**src/rtl/tfaw_act_gate.sv**
```systemverilog
// tfaw_act_gate: per-rank ACT admission gate enforcing tRRD spacing and the
// tFAW four-activate rolling window. A four-slot history of recent ACTs ages
// down each cycle; a new ACT is admitted only when fewer than four slots are
// live and the ACT-to-ACT spacing counter has drained.
module tfaw_act_gate #(
  parameter int                        CMD_TYPE_WIDTH        = 3,
  parameter logic [CMD_TYPE_WIDTH-1:0] ACT_BITS              = 3'b010,
  parameter int                        TIME_CONSTRAINT_WIDTH = 8,
  parameter int                        tFAW                  = 36,
  parameter int                        tRRD                  = 4
) (
  input  logic                             clk,
  input  logic                             rst_n,
  input  logic                             act_req_valid,
  input  logic                             act_block,
  output logic                             act_req_ready,
  output logic                             act_issue,
  output logic [CMD_TYPE_WIDTH-1:0]        act_cmd,
  output logic [2:0]                       faw_count,
  output logic [TIME_CONSTRAINT_WIDTH-1:0] faw_wait,
  output logic [1:0]                       gate_state
);

  localparam int TW = TIME_CONSTRAINT_WIDTH;

  // Values loaded on an accepted ACT; the load itself is not aged that edge.
  localparam logic [TW-1:0] FAW_LOAD = TW'(tFAW - 1);
  localparam logic [TW-1:0] RRD_LOAD = TW'(tRRD - 1);
  localparam logic [TW-1:0] ONE      = TW'(1);

  typedef enum logic [1:0] {
    GATE_OPEN     = 2'd0,
    GATE_RRD_WAIT = 2'd1,
    GATE_FAW_FULL = 2'd2
  } gate_state_e;

  logic [TW-1:0]             slot_cnt_q [4];
  logic [TW-1:0]             slot_cnt_d [4];
  logic [TW-1:0]             shift_cnt  [4];
  logic [3:0]                slot_vld_q, slot_vld_d, shift_vld;
  logic [TW-1:0]             rrd_cnt_q, rrd_cnt_d;
  logic                      act_issue_q, act_issue_d;
  logic [CMD_TYPE_WIDTH-1:0] act_cmd_q, act_cmd_d;
  logic [2:0]                faw_count_q, faw_count_d;
  logic [TW-1:0]             faw_wait_q, faw_wait_d;
  gate_state_e               state_q, state_d;
  logic                      handshake;

  // Admission depends only on registered window state and the external hold;
  // a full window already guarantees slot 3 is never shifted out while live.
  assign act_req_ready = !act_block && (faw_count_q < 3'd4) && (rrd_cnt_q == '0);
  assign handshake     = act_req_valid && act_req_ready;

  // Shift the window on an accepted ACT first, then age and expire every
  // slot except the one just loaded; derived outputs follow the new slots.
  always_comb begin
    for (int i = 0; i < 4; i++) begin
      shift_cnt[i] = slot_cnt_q[i];
    end
    shift_vld = slot_vld_q;
    if (handshake) begin
      for (int i = 3; i > 0; i--) begin
        shift_cnt[i] = slot_cnt_q[i-1];
        shift_vld[i] = slot_vld_q[i-1];
      end
      shift_cnt[0] = FAW_LOAD;
      shift_vld[0] = 1'b1;
    end

    for (int i = 0; i < 4; i++) begin
      if (handshake && (i == 0)) begin
        slot_cnt_d[i] = FAW_LOAD;
        slot_vld_d[i] = (FAW_LOAD != '0);
      end else if (shift_cnt[i] != '0) begin
        slot_cnt_d[i] = shift_cnt[i] - ONE;
        slot_vld_d[i] = shift_vld[i] && (shift_cnt[i] != ONE);
      end else begin
        slot_cnt_d[i] = '0;
        slot_vld_d[i] = 1'b0;
      end
    end

    if (handshake) begin
      rrd_cnt_d = RRD_LOAD;
    end else if (rrd_cnt_q != '0) begin
      rrd_cnt_d = rrd_cnt_q - ONE;
    end else begin
      rrd_cnt_d = '0;
    end

    faw_count_d = 3'd0;
    for (int i = 0; i < 4; i++) begin
      faw_count_d = faw_count_d + {2'b00, slot_vld_d[i]};
    end
    faw_wait_d = (faw_count_d == 3'd4) ? slot_cnt_d[3] : '0;

    if (faw_count_d == 3'd4) begin
      state_d = GATE_FAW_FULL;
    end else if (rrd_cnt_d != '0) begin
      state_d = GATE_RRD_WAIT;
    end else begin
      state_d = GATE_OPEN;
    end

    act_issue_d = handshake;
    act_cmd_d   = handshake ? ACT_BITS : '0;
  end

  // All window state and outputs are registered; reset discards all history.
  always_ff @(posedge clk or negedge rst_n) begin
    if (!rst_n) begin
      for (int i = 0; i < 4; i++) begin
        slot_cnt_q[i] <= '0;
      end
      slot_vld_q  <= '0;
      rrd_cnt_q   <= '0;
      act_issue_q <= 1'b0;
      act_cmd_q   <= '0;
      faw_count_q <= 3'd0;
      faw_wait_q  <= '0;
      state_q     <= GATE_OPEN;
    end else begin
      for (int i = 0; i < 4; i++) begin
        slot_cnt_q[i] <= slot_cnt_d[i];
      end
      slot_vld_q  <= slot_vld_d;
      rrd_cnt_q   <= rrd_cnt_d;
      act_issue_q <= act_issue_d;
      act_cmd_q   <= act_cmd_d;
      faw_count_q <= faw_count_d;
      faw_wait_q  <= faw_wait_d;
      state_q     <= state_d;
    end
  end

  assign act_issue  = act_issue_q;
  assign act_cmd    = act_cmd_q;
  assign faw_count  = faw_count_q;
  assign faw_wait   = faw_wait_q;
  assign gate_state = state_q;

endmodule

```
**config.mk**
```make
export PLATFORM = asap7
export DESIGN_NAME = tfaw_act_gate
export DESIGN_NICKNAME = d
export VERILOG_FILES = /design/src/rtl/tfaw_act_gate.sv
export SDC_FILE = /design/constraint.sdc
export NUM_CORES = 1
export LEC_CHECK = 0
export BUFFER_PORTS_ARGS = -buffer_cell BUFx2_ASAP7_75t_R
export CAP_MARGIN = 20
export CORE_AREA = 1 1 10.6 10.8
export CORNER = TC
export CTS_CLUSTER_DIAMETER = 20
export DETAILED_ROUTE_END_ITERATION = 7
export DIE_AREA = 0 0 11.6 11.8
export PLACE_DENSITY = 0.77
export SLEW_MARGIN = 20
export SYNTH_ARGS = -nofsm -noshare
export SYNTH_HDL_FRONTEND = slang
export SYNTH_SLANG_ARGS = --single-unit
```
**constraint.sdc**
```tcl
# times in ps, capacitances in fF
create_clock -name clk -period 480 [get_ports clk]
set_input_delay 96 -clock clk [delete_from_list [all_inputs] [get_ports clk]]
set_output_delay 96 -clock clk [all_outputs]
set_load 1 [all_outputs]
```
==> results of run 1 <==
power breakdown:
part           leakage, uW  internal [uW]  total (uW)  switching [uW]
registers          0.00970            219         276            57.4
clock network      0.00185           52.7         102            48.9
logic               0.0280            221         414             192
total               0.0395            493         791             299
cell usage after synthesis, types with 2 or more instances:
| library cell | instances | area (um^2) |
|---|---|---|
| AND3x1 | 18 | 1.57 |
| BUFx12f | 3 | 0.787 |
| XNOR2x2 | 13 | 2.08 |
| AND4x1 | 10 | 1.02 |
| OR4x1 | 5 | 0.510 |
| DFFASRHQNx1 | 57 | 21.6 |
| AO221x1 | 2 | 0.292 |
| BUFx2 | 9 | 0.656 |
| XOR2x2 | 2 | 0.321 |
| AO21x1 | 15 | 1.31 |
| OA211x2 | 7 | 0.816 |
| NOR3x1 | 3 | 0.481 |
| NAND2x1 | 17 | 1.49 |
| AOI221x1 | 3 | 0.612 |
| BUFx3 | 4 | 0.350 |
| OAI22x1 | 4 | 0.583 |
| OA21x2 | 9 | 0.919 |
| OR2x2 | 12 | 1.05 |
| OAI21x1 | 11 | 1.28 |
| AOI22x1 | 2 | 0.292 |
| OR3x1 | 6 | 0.525 |
| INVx1 | 30 | 1.31 |
| NOR2x1 | 11 | 0.962 |
| AOI21x1 | 18 | 2.10 |
| AND2x2 | 40 | 3.50 |
| AND2x4 | 2 | 0.292 |
final cells by class:
type	count	share of cell area, %
Clock buffer	14	2.62
Multi-Input combinational cell	224	42.8
Tie cell	59	4.55
Clock inverter	1	0.129
Inverter	31	2.57
Timing Repair Buffer	34	5.48
Sequential cell	57	38.1
Tap cell	72	3.71
through the flow:
stage	cells	setup slack (ps)	TNS, ps
2_1_floorplan	389	-3.06	-9.05
5_1_grt	492	5.66	0
6_report	492	28.4	0
3_3_place_gp	475	8.76	0
3_5_place_dp	475	2.70	0
4_1_cts	490	25.3	0
state kept, by name, indices dropped and copies added, names as in the netlist:
name and count:
slot_cnt_q 32, slot_vld_q 4, faw_count 3, act_cmd 1, faw_wait 8, rrd_cnt_q 8
gate_state 1
worst max-delay path, cell delays in order, from the launching register on:
cell and delay [ps]:
DFFASRHQNx1 72, AND5x2 48, NAND2x2 12, OR2x6 30
INVx8 8, AND4x1 36, AOI21x1 16, AOI21x1 20
AO221x1 33, FAx1 49, AND3x1 64, AND3x2 44
metal layers:
layer,vias to the layer above,GRT usage (%)
M3,140,16.4
M1,1222,-
M6,0,0
M5,0,2.39
M7,-,0
M2,1794,16.8
M4,38,2.24
cell families (layout without fill, tap and decap cells):
kind of cell	Yosys count	after routing	share of synthesized area (%)
simple gates	132	132	25.6
compound gates	75	75	17.8
flops	57	57	43.7
buf+inv	49	80	7.10
xor+xnor	16	16	5.22
other cells	2	59	0.177
fa+ha+maj	1	1	0.413
path summary, 6_finish.rpt:
kind	from	end	slack (ps)	depth (start not counted)
max	rrd_cnt_q[5]$_DFF_PN0_	faw_wait[4]$_DFF_PN0_	28	11
min	rst_n	faw_count[2]$_DFF_PN0_	38	1
max reg2reg	rrd_cnt_q[5]$_DFF_PN0_	faw_wait[4]$_DFF_PN0_	28	11
min reg2reg	slot_vld_q[0]$_DFF_PN0_	slot_vld_q[0]$_DFF_PN0_	63	1
max in group asynchronous	rst_n	slot_cnt_q[30]$_DFF_PN0_	363	2
min in group clk	slot_vld_q[0]$_DFF_PN0_	slot_vld_q[0]$_DFF_PN0_	63	1
==> flow_metrics.tcl, run 1 <==
set metrics [dict create \
    outcome "finished clean" \
    htree_levels 3 \
    cp.required_ps 523 \
    port_buffers 19 \
    endpoint_kind "flip-flop" \
    power_uw 791 \
    grt_pass1_wl_um 1380 \
    maxCapViolations 0 \
    netlist_area_um2 49.5 \
    rsz0062_at_grt "no" \
    wl_m3_um 427 \
    yosysUniqueCellTypes 45 \
    finalClockSkew_ps 5.97 \
    slew_headroom_pct 69.3 \
    power_leakage_uw 0.0395 \
    placed_area_um2 54.6 \
    multi_input_area_um2 24.2 \
    ctsHoldBuffers 0 \
    core.rowCount 36 \
    hold_viol_final 0 \
    initial_core_util_pct 53.2 \
    core_area_um2 92.9 \
    cts_tree "built" \
    ir_drop_v 0.00456 \
    dieArea_um2 137 \
    final.min_clock_period_ps 452 \
    syn_area_per_cell_um2 0.149 \
    n_antenna_cell 0 \
    report.final.slew_viol_count 0 \
    wl_m2_um 297 \
    die_y_um 11.8 \
    seq_area_frac_synth_pct 43.7 \
    syn_inst 332 \
    cts.repair.resized 0 \
    drt_iter0_markers 58 \
    grt_max_degree 58 \
    fillers 506 \
    hp-class "in2async" \
    numCtsBuffers 9 \
    ant_nets 0 \
    yosysWarnings 1 \
    p_per_area_mw_per_mm2 14000 \
    whs_ps 38.3 \
    grt_usage_pct 7.73 \
    finalCritPeriodShare_pct 94.1 \
    final_cell_mix "DFFASRHQNx1 (57), TIEHIx1 (57), AND2x2 (40)" \
    final_util_pct 61.0 \
    place_congestion 0.539 \
    async_flop_share_pct 100 \
    nets 421 \
    hpwl_um 608 \
    critPathLaunchType "flip-flop" \
    tightest_slew_ps 98.3 \
    cts_setup_buffers 0 \
    design_area_um2 56.7 \
    drt_wl_total_um 808 \
    ys_ff_latch 57 \
    wl_per_cell_um 1.64 \
    route.m4.wl_um 58 \
    route.detailed.drc 0 \
    setup_viol 0 \
    ctsRootBufferMaster "BUFx2" \
    cp.arrival_ps 495 \
    crit_fanout 11 \
    grt_pass1_vias 3002 \
    clock_sinks 57 \
    max_clock_freq_ghz 2.21 \
    clk_latency_ps 62 \
    ioPinCount 22 \
    drive_gt1_share_pct 34.0 \
    via_per_inst 6.49 \
    top_layer_used "M5" \
    ff_latch_area_um2 21.6 \
    grt_remaining_overflow 0 \
    clkTransAtPathRegs_ps 30 \
    cts_buffer_depth 2 \
    crit_type "reg2reg" \
    synthFlopType "DFFASRHQNx1" \
    area_growth_pct 14.6 \
    vias 3194 \
    drt_first_pass_iters 4 \
    die_w_um 11.6 \
]
No activity file was read; power rests on OpenSTA's default activity.
==> inputs of run 2 (changes only) <==
--- a/config.mk
+++ b/config.mk
@@ -7,13 +7,11 @@
 export LEC_CHECK = 0
 export BUFFER_PORTS_ARGS = -buffer_cell BUFx2_ASAP7_75t_R
 export CAP_MARGIN = 20
-export CORE_AREA = 1 1 10.6 10.8
+export CORE_AREA = 1 1 13 13.2
 export CORNER = TC
 export CTS_CLUSTER_DIAMETER = 20
 export DETAILED_ROUTE_END_ITERATION = 7
-export DIE_AREA = 0 0 11.6 11.8
-export PLACE_DENSITY = 0.77
-export SLEW_MARGIN = 20
+export DIE_AREA = 0 0 14 14.2
 export SYNTH_ARGS = -nofsm -noshare
 export SYNTH_HDL_FRONTEND = slang
 export SYNTH_SLANG_ARGS = --single-unit
==> constraint.sdc (replaced) <==
# times in ps, capacitances in fF
create_clock -name clk -period 437 [get_ports clk]
set_input_delay 87.4 -clock clk [delete_from_list [all_inputs] [get_ports clk]]
set_output_delay 87.4 -clock clk [all_outputs]
set_load 1 [all_outputs]
==> flow_metrics.tcl, run 2 (synthesis results as in run 1) <==
set metrics [dict create \
    htree_levels 3 \
    placed_area_um2 55.9 \
    design_area_um2 57.5 \
    cts_tree "built" \
    clk_latency_ps 62 \
    drt_iter0_markers 61 \
    place_congestion 0.514 \
    finalSetupTns_ps 0 \
    setup_viol 0 \
    wl_m3_um 425 \
    vias 3078 \
    nets 429 \
    finalCritPeriodShare_pct 97.8 \
    cp.required_ps 481 \
    crit_type "reg2reg" \
    clkTransAtPathRegs_ps 22 \
    largest_register_ffs 32 \
    core_area_um2 142 \
    clock_sinks 57 \
    die_w_um 14 \
    hpwl_um 608 \
    rsz0062_at_grt "yes" \
    ioPinCount 22 \
    die_y_um 14.2 \
    p_per_area_mw_per_mm2 15300 \
    slew_headroom_pct 19.3 \
    finalClockSkew_ps 3.85 \
    ctsHoldBuffers 0 \
    initial_core_util_pct 34.9 \
    n_antenna_cell 0 \
    max_clock_freq_ghz 2.34 \
    final_cell_mix "DFFASRHQNx1 (57), TIEHIx1 (57), AND2x2 (40)" \
    route.m4.wl_um 48 \
    grt_pass1_vias 3053 \
    hp-class "reg2reg" \
    report.final.slew_viol_count 0 \
    outcome "finished clean" \
    drt_first_pass_iters 4 \
    route.detailed.drc 0 \
    dieArea_um2 199 \
    port_buffers 19 \
    crit_fanout 11 \
    wl_per_cell_um 1.60 \
    tightest_slew_ps 258 \
    grt_pass1_wl_um 1400 \
    final.min_clock_period_ps 427 \
    drt_wl_total_um 828 \
    cts_setup_buffers 0 \
    grt_max_degree 58 \
    ir_drop_v 0.00297 \
    wl_m2_um 338 \
    hold_viol_final 0 \
    maxCapViolations 0 \
    power_leakage_uw 0.0405 \
    critPathLaunchType "flip-flop" \
    cts_buffer_depth 2 \
    numCtsBuffers 9 \
    area_growth_pct 16.4 \
    via_per_inst 5.95 \
    grt_remaining_overflow 0 \
    grt_usage_pct 5.51 \
    cp.arrival_ps 472 \
    core.rowCount 44 \
    drive_gt1_share_pct 35.7 \
    ctsRootBufferMaster "BUFx4" \
    endpoint_kind "flip-flop" \
    largest_register "slot_cnt_q" \
    ant_nets 0 \
]
==> run 2: changes by cell type in the layout (fill, tap and decap cells not counted), sizes merged <==
cell	delta
INV	+5
BUF	+4
==> run 2: where the power goes <==
part / leakage [uW] / switching [uW] / internal, uW
sequential: 0.00970 / 60.4 / 241
combinational: 0.0289 / 213 / 251
clock: 0.00194 / 64.2 / 52.5
==> run 2: final timing paths <==
kind | startpoint | slack (ps) | cells after the start | to
max in group asynchronous | rst_n | 310 | 1 | slot_cnt_q[28]$_DFF_PN0_
worst max-delay path | rrd_cnt_q[1]$_DFF_PN0_ | 10 | 11 | faw_wait[0]$_DFF_PN0_
min in group asynchronous | rst_n | 72 | 1 | faw_wait[6]$_DFF_PN0_
worst min register to register | slot_vld_q[0]$_DFF_PN0_ | 64 | 1 | slot_vld_q[0]$_DFF_PN0_
worst min-delay path | slot_vld_q[0]$_DFF_PN0_ | 64 | 1 | slot_vld_q[0]$_DFF_PN0_
worst max register to register | rrd_cnt_q[1]$_DFF_PN0_ | 10 | 11 | faw_wait[0]$_DFF_PN0_
==> run 2: worst max-delay path, stage by stage (launching register included) <==
cell and delay (ps):
DFFASRHQNx1 66, AND5x2 48, NAND2x2 11, OR2x6 30, INVx8 8, AND4x1 36, AOI21x1 16, AOI21x1 17
AO221x1 33, FAx1 51, AND3x2 53, AND4x1 37
==> run 2: layout make-up <==
class,instances,area [um^2]
Clock inverter,6,0.496
Sequential cell,57,21.6
Tap cell,88,2.57
Multi-Input combinational cell,224,24.3
Inverter,31,1.46
Timing Repair Buffer,42,3.46
Clock buffer,10,1.12
Fill cell,723,84.2
Tie cell,59,2.58
==> run 2: layer usage <==
layer / global-route usage [%] / part of all wire, % / up-vias
M7: 0 / 0 / -
M6: 0 / 0 / 0
M5: 1.34 / 1.8 / 0
M4: 1.80 / 5.8 / 18
M3: 11.5 / 51 / 92
M2: 12.0 / 41 / 1729
M1: - / - / 1239
==> run 2: per-stage QoR <==
stage	instances	total power [uW]	worst slack [ps]	utilization, %	hold WS, ps
floorplan	389	705	-45.9	-	61.5
global placement	501	767	-22.6	39.4	64.4
detailed placement	501	771	-31.7	39.4	64.4
CTS	517	887	9.50	40.6	64.4
global route	517	920	-4.05	40.6	66.3
finish	517	882	9.56	40.6	64.3
==> run 2: repair_timing <==
item                                    in CTS  in global routing
endpoints found under the setup margin       8                  5
pin swaps                                    0                  0
endpoints found under the hold margin        0                  0
gates resized for setup                      1                  0
gates cloned                                 0                  0
